[src/rtl/piso_pkg.sv]
// ---------------------------------------------------------------------------
// piso_pkg
// Shared definitions for the parallel-in/serial-out serializer slice.
//   - state_t        : FSM state encoding (IDLE / SHIFT / PARITY)
//   - DEFAULT_D_SIZE : default word width in bits
//   - cntWidth()     : width of the bit counter for a given word width
// Optional feature macro used by the slice: PISO_PARITY_EN (the PARITY state
// is only reachable when it is defined).
// ---------------------------------------------------------------------------
package piso_pkg;

    // Frame sequencing states. PARITY is only entered when the parity
    // feature is compiled in, but the encoding is fixed either way.
    typedef enum logic [1:0] {
        IDLE   = 2'd0,
        SHIFT  = 2'd1,
        PARITY = 2'd2
    } state_t;

    localparam int DEFAULT_D_SIZE = 4;

    // Counter width needed to count data bits 0 .. dSize-1. A one-bit word is
    // not a legal configuration, but a width of at least 1 keeps the
    // arithmetic well formed.
    function automatic int cntWidth(input int dSize);
        return (dSize > 1) ? $clog2(dSize) : 1;
    endfunction

endpackage

[src/rtl/piso_bit_counter.sv]
// ---------------------------------------------------------------------------
// piso_bit_counter
// Counts the data bits of the frame currently on the serial line and flags
// the last one.
// Ports:
//   clk        : system clock, rising edge
//   rst        : asynchronous reset, active-high (count returns to 0)
//   clear_i    : a new word is being loaded; count restarts at 0
//   enable_i   : advance to the next data bit
//   terminal_o : count has reached D_SIZE-1 (last data bit of the frame)
// Macro: none (PISO_PARITY_EN is handled entirely in the top level).
// ---------------------------------------------------------------------------
module piso_bit_counter
    import piso_pkg::*;
#(
    parameter int D_SIZE = DEFAULT_D_SIZE
) (
    input  logic clk,
    input  logic rst,
    input  logic clear_i,
    input  logic enable_i,
    output logic terminal_o
);

    localparam int CW = cntWidth(D_SIZE);
    localparam logic [CW-1:0] LAST_BIT = CW'(D_SIZE - 1);

    logic [CW-1:0] count_q;
    logic [CW-1:0] count_d;

    // Next count: a load always restarts the frame at bit 0 and takes
    // priority over advancing, otherwise step forward only when enabled.
    always_comb begin
        count_d = count_q;
        if (clear_i) begin
            count_d = '0;
        end else if (enable_i) begin
            count_d = count_q + CW'(1);
        end
    end

    // Counter register; reset puts us back at bit 0 so a frame aborted by
    // reset leaves no trace in the count.
    always_ff @(posedge clk or posedge rst) begin
        if (rst) begin
            count_q <= '0;
        end else begin
            count_q <= count_d;
        end
    end

    assign terminal_o = (count_q == LAST_BIT);

endmodule

[src/rtl/piso_serializer.sv]
// ---------------------------------------------------------------------------
// piso_serializer
// Parallel-in/serial-out serializer. Accepts a D_SIZE-bit word over a
// valid/ready handshake and shifts it out one bit per clock with a
// qualifying serial_valid strobe. Consecutive words follow with no idle
// bubble so a downstream SIPO sees a continuous bit stream.
// Parameters:
//   D_SIZE    : word width in bits (>= 2)
//   MSB_FIRST : 1 = bit D_SIZE-1 leaves first, 0 = bit 0 leaves first
// Ports:
//   clk          : system clock, rising edge
//   rst          : asynchronous reset, active-high
//   in_data      : parallel word to serialize
//   in_valid     : in_data is valid this cycle
//   in_ready     : a word will be accepted at the next rising edge
//   serial_out   : current serial bit (flop output)
//   serial_valid : serial_out carries a frame bit this cycle
//   frame_done   : one-cycle pulse on the last bit of a frame
// Macro: PISO_PARITY_EN - when defined, each frame is followed by one even
// parity bit (XOR of the word) and the frame grows to D_SIZE+1 bits.
// ---------------------------------------------------------------------------
module piso_serializer
    import piso_pkg::*;
#(
    parameter int D_SIZE    = DEFAULT_D_SIZE,
    parameter bit MSB_FIRST = 1'b1
) (
    input  logic              clk,
    input  logic              rst,
    input  logic [D_SIZE-1:0] in_data,
    input  logic              in_valid,
    output logic              in_ready,
    output logic              serial_out,
    output logic              serial_valid,
    output logic              frame_done
);

    state_t            state_q;
    state_t            state_d;
    logic [D_SIZE-1:0] shiftReg_q;
    logic [D_SIZE-1:0] shiftReg_d;
    logic [D_SIZE-1:0] shiftedWord;
    logic              cntClear;
    logic              cntEnable;
    logic              lastBit;
    logic              inReady;
    logic              accept;

`ifdef PISO_PARITY_EN
    logic              parity_q;
    logic              parity_d;
    logic [D_SIZE-1:0] parityWord;
`endif

    // Bit position tracking lives in its own small counter so the FSM only
    // has to ask "is this the last data bit?".
    piso_bit_counter #(
        .D_SIZE (D_SIZE)
    ) u_bitCounter (
        .clk        (clk),
        .rst        (rst),
        .clear_i    (cntClear),
        .enable_i   (cntEnable),
        .terminal_o (lastBit)
    );

    // The outgoing bit always sits at one fixed end of the shift register
    // (top for MSB-first, bottom for LSB-first). Advancing moves the next
    // bit into that slot and back-fills with zero, which also leaves the
    // register clean once a frame has fully drained. The parity bit, when
    // present, is simply parked in the same output slot for its cycle.
    always_comb begin
        if (MSB_FIRST) begin
            shiftedWord = {shiftReg_q[D_SIZE-2:0], 1'b0};
        end else begin
            shiftedWord = {1'b0, shiftReg_q[D_SIZE-1:1]};
        end
`ifdef PISO_PARITY_EN
        if (MSB_FIRST) begin
            parityWord = {parity_q, {(D_SIZE-1){1'b0}}};
        end else begin
            parityWord = {{(D_SIZE-1){1'b0}}, parity_q};
        end
`endif
    end

    // Handshake: a word can be taken whenever the line is idle, or in the
    // final cycle of the current frame so the next word follows without a
    // gap. With parity that final cycle is the parity bit, not the last
    // data bit. Ready is held low throughout reset.
    always_comb begin
        inReady = 1'b0;
        case (state_q)
            IDLE:    inReady = 1'b1;
`ifdef PISO_PARITY_EN
            PARITY:  inReady = 1'b1;
`else
            SHIFT:   inReady = lastBit;
`endif
            default: inReady = 1'b0;
        endcase
        if (rst) begin
            inReady = 1'b0;
        end
    end

    assign accept = in_valid & inReady;

    // Next-state and datapath control. A load copies the word into the
    // shift register and restarts the counter; the first bit then appears
    // on serial_out in the following cycle. At the end of a frame we either
    // chain straight into the next word or drop back to IDLE with a zeroed
    // register so serial_out reads 0 while idle.
    always_comb begin
        state_d    = state_q;
        shiftReg_d = shiftReg_q;
        cntClear   = 1'b0;
        cntEnable  = 1'b0;
        case (state_q)
            IDLE: begin
                if (accept) begin
                    state_d    = SHIFT;
                    shiftReg_d = in_data;
                    cntClear   = 1'b1;
                end
            end
            SHIFT: begin
                if (!lastBit) begin
                    shiftReg_d = shiftedWord;
                    cntEnable  = 1'b1;
                end else begin
`ifdef PISO_PARITY_EN
                    state_d    = PARITY;
                    shiftReg_d = parityWord;
`else
                    if (accept) begin
                        state_d    = SHIFT;
                        shiftReg_d = in_data;
                        cntClear   = 1'b1;
                    end else begin
                        state_d    = IDLE;
                        shiftReg_d = '0;
                    end
`endif
                end
            end
`ifdef PISO_PARITY_EN
            PARITY: begin
                if (accept) begin
                    state_d    = SHIFT;
                    shiftReg_d = in_data;
                    cntClear   = 1'b1;
                end else begin
                    state_d    = IDLE;
                    shiftReg_d = '0;
                end
            end
`endif
            default: begin
                state_d    = IDLE;
                shiftReg_d = '0;
            end
        endcase
    end

`ifdef PISO_PARITY_EN
    // Even parity of the word is captured at load time, since the word
    // itself is shifted away bit by bit before the parity cycle arrives.
    always_comb begin
        parity_d = parity_q;
        if (cntClear) begin
            parity_d = ^in_data;
        end
    end

    // Parity holding register; cleared with the rest of the frame state.
    always_ff @(posedge clk or posedge rst) begin
        if (rst) begin
            parity_q <= 1'b0;
        end else begin
            parity_q <= parity_d;
        end
    end
`endif

    // State and shift register. Reset aborts any frame in flight at once:
    // the register clears and the state returns to IDLE, so serial_valid
    // and frame_done drop without completing the frame.
    always_ff @(posedge clk or posedge rst) begin
        if (rst) begin
            state_q    <= IDLE;
            shiftReg_q <= '0;
        end else begin
            state_q    <= state_d;
            shiftReg_q <= shiftReg_d;
        end
    end

    // Outputs are taken straight from the state and shift register flops.
    // frame_done marks the final bit on the line: the last data bit, or
    // the parity bit when that feature is present.
    assign in_ready     = inReady;
    assign serial_out   = MSB_FIRST ? shiftReg_q[D_SIZE-1] : shiftReg_q[0];
    assign serial_valid = (state_q != IDLE);
`ifdef PISO_PARITY_EN
    assign frame_done   = (state_q == PARITY);
`else
    assign frame_done   = (state_q == SHIFT) && lastBit;
`endif

endmodule

[config.mk]
export PLATFORM = asap7
export DESIGN_NAME = piso_serializer
export DESIGN_NICKNAME = d
export VERILOG_FILES = /design/src/rtl/piso_pkg.sv /design/src/rtl/piso_bit_counter.sv /design/src/rtl/piso_serializer.sv
export SDC_FILE = /design/constraint.sdc
export NUM_CORES = 1
export LEC_CHECK = 0
export BUFFER_PORTS_ARGS = -buffer_cell BUFx2_ASAP7_75t_R
export CORE_AREA = 1.5 1.5 5.6 5.8
export CORNER = TC
export DETAILED_ROUTE_END_ITERATION = 8
export DIE_AREA = 0 0 7.1 7.3
export GPL_ROUTABILITY_DRIVEN = 0
export GPL_TIMING_DRIVEN = 0
export SETUP_SLACK_MARGIN = 5.0
export SLEW_MARGIN = 0
export SYNTH_ARGS = -nofsm -noshare
export SYNTH_HDL_FRONTEND = slang
export SYNTH_SLANG_ARGS = --single-unit
[constraint.sdc]
# times in ps, capacitances in fF
create_clock -name clk -period 185 [get_ports clk]
set_input_delay 9.25 -clock clk [delete_from_list [all_inputs] [get_ports clk]]
set_output_delay 9.25 -clock clk [all_outputs]
set_load 10 [all_outputs]
# Word-level counts from Yosys, hierarchy flattened
# Index checks and enable logic that the tools add are counted.
dict set report totals {
  reg_bits 8
  latchBits 0
  mem_bits_rw 0
  mem_bits_ro 0
  out_inout_bits 4
  n_memories 0
}
dict set report classes {
  add_sub_neg 1
  mul 0
  div 0
  magnitude_cmp 0
  eq_ne 4
  shift 0
  mux 17
  n_bitwise 1
  reduce_logical 5
}
# op count
set ops {}
lappend ops {{$mux 4} 3}
lappend ops {{$mux 2} 4}
lappend ops {{$pmux 4 s2} 1}
lappend ops {{$mux 1} 6}
lappend ops {{$ne 2x2->1 const B} 2}
lappend ops {{$pmux 1 s2} 2}
lappend ops {{$pmux 2 s2} 1}
lappend ops {{$reduce_bool 2->1} 2}
lappend ops {{$add 2x1->2 const B} 1}
lappend ops {{$eq 2x1->1 const B} 1}
lappend ops {{$eq 2x2->1 const B} 1}
lappend ops {{$logic_not 2->1} 1}
lappend ops {{$reduce_and 2->1} 1}
lappend ops {{$and 1x1->1} 1}
lappend ops {{$logic_and 1x1->1} 1}

# Depth between registers and ports, before layout
# Gate-level depths: netlist (run 1).
dict set report depth {
  word_depth 8
  ltp_mapped 4
}

# By module
# Synthesis (run 1) repeated with hierarchy kept, for this count alone.
dict set report unflattened {
  cells_unflattened 42
  hier_area_um2 5.847
}
# mod instances cells_per_inst area_each_um2
set modules_own_cells {}
lappend modules_own_cells {piso_serializer 1 30 4.243}
lappend modules_own_cells {piso_bit_counter 1 12 1.604}

# Worst setup path before layout (run 1)
# OpenSTA, ideal clock, no wires.
dict set report synth_path {
  path_kind {reg-to-reg}
  startpoint {reg shiftReg_q[3] (netlist name)}
  endpoint {reg shiftReg_q[3]}
  setup_time_ps 8.6
  arrival_ps 182.2
  required_ps 176.4
  setup_slack_ps -5.8
  stages_incl_launch_ff 4
  period_less_slack_ps 190.8
  path_cell_list {DFFASRHQNx1 > INVx1 > OA211x2 > AO221x2}
}
# item line_no
set synth_lines {}
lappend synth_lines {{end signal: assignment} piso_serializer.sv:195} ;# shiftReg_q <= shiftReg_d;
lappend synth_lines {{end: declaration} piso_serializer.sv:40} ;# logic [D_SIZE-1:0] shiftReg_q;

# Final worst setup path (run 1)
dict set report layout_path {
  startpoint {reg state_q[0]}
  endpoint {out frame_done}
}
dict set report layout_via {
  elab_chain_cells 2
}
# item line_no
set layout_lines {}
lappend layout_lines {{start: declaration} piso_serializer.sv:38} ;# state_t state_q;
lappend layout_lines {{start signal: assignment} piso_serializer.sv:194} ;# state_q <= state_d;
lappend layout_lines {{$eq 2x1->1} piso_serializer.sv:208} ;# assign frame_done = (state_q == SHIFT) && lastBit;
lappend layout_lines {{$logic_and 1x1->1} piso_serializer.sv:208}
lappend layout_lines {{end: declaration} piso_serializer.sv:35} ;# output logic frame_done
# No other way between the ends.

==> qor.csv, run 1 <==
metric,value,unit
status,"complete, but fails checks",
failing checks,setup timing,
Final period util,1.07,
Syn Area/Cell,0.146,sq um
Max-slew headroom,0.841,
layout cell share with drive strength beyond 1,0.585,
Worst Path Buf+Inv,3,
cts bufs inserted,3,
Leak Pwr,0.00565,uW
Slew @ Worst Pin,50.9,ps
most frequent cell after synthesis,INVx1,
"Cell Chain, Critical Path",BUFx6f -> OR3x1 -> INVx1 -> BUFx6f,
n_diodes,0,
H-tree levels,1,
"Cell Area, Placed",7.28,sq um
final worst setup slack,-13.7,ps
fmax,5030,MHz
Initial Util,0.329,
placed wire-length estimate,77.1,microns
clk_skew,2.11,ps
"Data arrival, critical path",189,ps
R2R Setup Slk,5,ps
Synth Instances,37,
clock latency on the worst-skew pair,37,ps
endpoints failing setup,2,
CP Launch Type,flip-flop,
Post-Synthesis Cell Area,5.40,sq um
die extent in x,7.10,microns
CP max FO,10,
Max Slew Vio Count,0,
"Reg clk slew, reported paths",15,ps
Hold WS,10.4,ps
dpl ws,-7.57,ps
CTS Root Buffer Type,BUFx2,
DRT Pass-1 Iters,3,
xor and xnor area share after synthesis,0,
Hold Startpoint,in_data[0],
dominant cells by area after synthesis,"DFFASRHQNx1 (49%), OA211x2 (11%), AO221x2 (8.9%)",
critical setup path kind,flip-flop to primary output,
FF-to-FF path depth,3,
CTS tree,built,
ANT nets after route,0,
nets@finish,73,
slowest CP cell,DFFASRHQNx1,
# clock sinks,7,
Hold WC Path Type,primary input to flip-flop,
Fillers,86,
fraction of registers with async set/reset,1.00,
area grow syn2layout,55.9,%
wl on M2,35,microns
die area,51.8,sq um
DRT iter0 DRCs,20,
"flops & latches, synth",7,
CP Capture Type,primary output,
Top delay family on crit path,buffers and inverters,
vias per inst,4.47,
Required @ worst endpoint,176,ps
Power per Cell Area,34600,mW/mm^2
Post-route DRC,0,
vias in the first global route,430,
largest family of logic cells by synthesized area,compound AO/OA/AOI/OAI gates,
Peak VDD IR,7.63,mV
DR vias,425,
crit-path max cell delay,60,ps
GRT Util Overall,0.0295,
adder-cell area share of the yosys netlist,0,
Synth top area share,0.492,
post-layout minimum cycle time,199,ps
global-route wire length before repair,180,microns
"top cells by count, synth","INVx1 (8), DFFASRHQNx1 (7), OA211x2 (5)",
most frequent CP cell,BUFx6f,
Simple-Gate Fraction of Synth Area,0.114,
YS warnings,1,
Max-Cap Viols,0,
RSZ-0062 raised after global routing,yes,
Worst Hold Endpoint,shiftReg_q[0]$_DFFE_PP0P_,
Routed wire per std cell,1.07,microns
setup TNS,-17.1,ps
FP Rows,15,
wire length on M4,9,microns
top_reg_cell synth,DFFASRHQNx1,
Bufs on Longest Clock Path,2,
Hold Fails Final Rpt,0,
post-synthesis compound-gate area fraction,0.265,
unique cell type count in the Yosys netlist,15,
largest net degree at the start of global routing,11,
R2R Path End,shiftReg_q[1]$_DFFE_PP0P_,
Yosys top cell by area,DFFASRHQNx1,
Reg-to-Reg Start,u_bitCounter.count_q[1]$_DFFE_PP0P_,
M3 WL,50,microns
total gr overflow,0,
Die Y,7.30,microns
WL final,102,microns
Critical Path Start,state_q[0]$_DFFE_PP0P_,
"Seq/Total Area, Yosys",0.492,
Hold Crit Depth,3,
port buffer count,10,
design area,8.41,sq um
Core Area,16.4,sq um
io pins,11,
[state kept, by name, summed over array words and instances, names as in the netlist]
register              cells
state_q                   1
shiftReg_q                4
u_bitCounter.count_q      2
[worst max-delay path by stage]
stage	endpoint	slack [ps]	depth (start not counted)
2_1_floorplan	shiftReg_q[1]$_DFFE_PP0P_	-0.4	4
3_3_place_gp	shiftReg_q[1]$_DFFE_PP0P_	-6	4
3_5_place_dp	shiftReg_q[1]$_DFFE_PP0P_	-8	4
4_1_cts	frame_done	-15	4
5_1_grt	frame_done	-21	4
6_report	frame_done	-14	4
[area by class of cell]
class                   count  area (sq um)  share of cell area
repair buffers             19          1.59               0.189
clock buffers               4         0.292              0.0347
flip-flops and latches      7          2.65               0.315
plain buffers               1         0.146              0.0173
well taps                  30         0.875               0.104
multi-input cells          18          2.10               0.250
tie cells                   7         0.306              0.0364
inverters                   9         0.452              0.0537
[cell usage in the layout, fill, tap and decap left out, drive strengths merged]
cell type and n:
OA211 5, AO21 1, TIEHI 7, BUF 24, OR2 1, AOI211 1
DFFASRHQN 7, INV 9, OR3 1, AND2 1, NOR2 4, AO221 3
OA21 1
[through the flow]
step	instances	power, uW	util
finish	95	291	0.513
global route	95	303	0.513
CTS	95	296	0.517
detailed placement	83	223	0.444
global placement	83	222	0.444
floorplan	43	200	-
[cells by family after synthesis]
kind of cell / Yosys count
AO/OA/AOI/OAI: 11
buffers and inverters: 11
flip-flops: 7
other: 1
AND/OR/NAND/NOR: 7
[timing repair]
action | 4_1_cts | 5_1_grt
setup buffers | 3 | 0
endpoints found under the hold margin | 10 | 1
hold buffers | 5 | 1
pin swaps | 6 | 3
resized for setup | 10 | 0
setup endpoints to repair | 10 | 8
[where the power goes]
group | total [uW] | internal (uW) | switching, uW
sequential | 79.6 | 70.2 | 9.44
clock | 37.3 | 21.7 | 15.6
combinational | 174 | 79.2 | 95.2
total | 291 | 171 | 120
[routing by layer]
layer  track usage  vias up  part of all wire
M4          0.0243        8             0.088
M1               -      171                 -
M2          0.0502      220              0.34
M7               0        -                 0
M6               0        0                 0
M3          0.0567       26              0.49
M5          0.0144        0             0.069
[tightest hold or removal path, delay by kind of cell]
kind	cells	cell delay (ps)
compound gates	1	20
buf+inv	2	32
(Power assumes the default switching activity.)
==> inputs of run 2 (changes only) <==
--- a/config.mk
+++ b/config.mk
@@ -5,7 +5,7 @@
 export SDC_FILE = /design/constraint.sdc
 export NUM_CORES = 1
 export LEC_CHECK = 0
-export BUFFER_PORTS_ARGS = -buffer_cell BUFx2_ASAP7_75t_R
+export BUFFER_PORTS_ARGS = -buffer_cell BUFx3_ASAP7_75t_R
 export CORE_AREA = 1.5 1.5 5.6 5.8
 export CORNER = TC
 export DETAILED_ROUTE_END_ITERATION = 8
==> run 2 against run 1 <==
First-iteration DRC count shrank 50%. The run still ends with setup timing unresolved. Wire length did not move. Sequential share of layout area fell by 0.055 points. Clock power barely moved. Via count rose by 0.94%. Highest routed layer unchanged. Global-route usage fell by 0.17 points.
==> qor.csv, run 2 (synthesized netlist as in run 1, its figures left out) <==
metric,value,unit
biggest regs,"shiftReg_q (4), u_bitCounter.count_q (2), state_q (1)",
largest net degree at the start of global routing,11,
n_diodes,0,
io pins,11,
critical setup path kind,flip-flop to primary output,
area grow syn2layout,56.2,%
CP Capture Type,primary output,
clk_skew,1.86,ps
Required @ worst endpoint,176,ps
Fillers,84,
top routing layer in use,M5,
Max-Cap Viols,0,
Die Y,7.30,microns
layout cell share with drive strength beyond 1,0.578,
Routed wire per std cell,1.09,microns
clock latency on the worst-skew pair,37,ps
Hold Startpoint,in_data[0],
H-tree levels,1,
RSZ-0062 raised after global routing,yes,
Reg-to-Reg Start,u_bitCounter.count_q[0]$_DFFE_PP0P_,
cts bufs inserted,3,
DRT iter0 DRCs,10,
Leak Pwr,0.00579,uW
"Cell Chain, Critical Path",BUFx3 -> OR3x1 -> INVx1 -> BUFx6f,
crit-path max cell delay,64,ps
DP Cell Count,83,
die area,51.8,sq um
post-layout minimum cycle time,199,ps
Power per Cell Area,34200,mW/mm^2
Largest Register,shiftReg_q,
GRT Util Overall,0.0278,
DR vias,429,
Max-slew headroom,0.889,
"Data arrival, critical path",190,ps
dpl ws,-6.62,ps
max reg flops,4,
placed wire-length estimate,73,microns
wire length on M4,6,microns
wl on M2,40,microns
Hold Fails Final Rpt,0,
Max Slew Vio Count,0,
slowest CP cell,DFFASRHQNx1,
Post-route DRC,0,
area of the multi-input gates,2.10,sq um
final worst setup slack,-14.4,ps
Critical Path Start,u_bitCounter.count_q[0]$_DFFE_PP0P_,
fmax,5010,MHz
vias in the first global route,422,
failing checks,setup timing,
FP Rows,15,
WL final,102,microns
"Reg clk slew, reported paths",14,ps
# clock sinks,7,
Register Area,2.65,sq um
ANT nets after route,0,
CTS Root Buffer Type,BUFx2,
total gr overflow,0,
CP max FO,4,
CTS tree,built,
die extent in x,7.10,microns
M3 WL,46,microns
CP Launch Type,flip-flop,
nets@finish,72,
status,"complete, but fails checks",
Bufs on Longest Clock Path,2,
Slew @ Worst Pin,35.5,ps
Hold WC Path Type,primary input to flip-flop,
vias per inst,4.56,
setup TNS,-26.1,ps
Peak VDD IR,7.18,mV
most frequent cells in the layout,"BUFx2 (10), BUFx3 (10), INVx1 (7), DFFASRHQNx1 (7), TIEHIx1 (7)",
DRT Pass-1 Iters,3,
total power,288,uW
global-route wire length before repair,171,microns
Core Area,16.4,sq um
Initial Util,0.329,
final std cells w/o fill,94,
Layout Utilization,0.514,
Final period util,1.08,
endpoints failing setup,2,
port buffer count,10,
[run 2: final cells by class]
class | instances | area share
Sequential cell | 7 | 0.315
Tap cell | 30 | 0.104
Inverter | 9 | 0.0536
Tie cell | 7 | 0.0363
Clock buffer | 4 | 0.0346
Buffer | 1 | 0.0173
Timing Repair Buffer | 18 | 0.190
Multi-Input combinational cell | 18 | 0.249
[run 2: per-layer routing]
metal / up-vias / global-route usage
M1: 169 / -
M2: 234 / 0.0489
M3: 16 / 0.0511
M4: 10 / 0.0227
M5: 0 / 0.0153
M6: 0 / 0
M7: - / 0
[run 2: worst max-delay path, delay by kind of cell, from the launching register on]
kind	cells	cell delay [ps]
buf+inv	3	61
flops	1	64
simple gates	1	27
[run 2: timing repair]
| item | CTS | global route |
|---|---|---|
| setup buffers | 2 | 0 |
| hold endpoints to repair | 11 | 0 |
| endpoints found under the setup margin | 9 | 8 |
| pin swaps | 4 | 0 |
| hold buffers | 6 | 0 |
| gates resized for setup | 7 | 0 |
[run 2: report_power, final]
group          switching, uW  total, uW  internal [uW]
Sequential              9.39       79.5           70.1
Combinational           94.8        171           76.2
Clock                   15.7       37.4           21.7
Total                    120        288            168
[run 2: per-stage QoR]
step           hold slack (ps)  area [sq um]
2_1_floorplan            -7.27          5.67
3_3_place_gp              18.5          7.42
3_5_place_dp              18.3          7.42
4_1_cts                   8.56          8.57
5_1_grt                   8.16          8.43
6_report                  9.61          8.43
[run 2: final timing paths]
check,slack (ps),end,cells past startpoint
max in group asynchronous,153,u_bitCounter.count_q[0]$_DFFE_PP0P_,4
min in group asynchronous,13,shiftReg_q[2]$_DFFE_PP0P_,4
max,-14,frame_done,4
max reg2reg,3,shiftReg_q[1]$_DFFE_PP0P_,3
min,10,shiftReg_q[0]$_DFFE_PP0P_,3
min reg2reg,76,shiftReg_q[2]$_DFFE_PP0P_,2
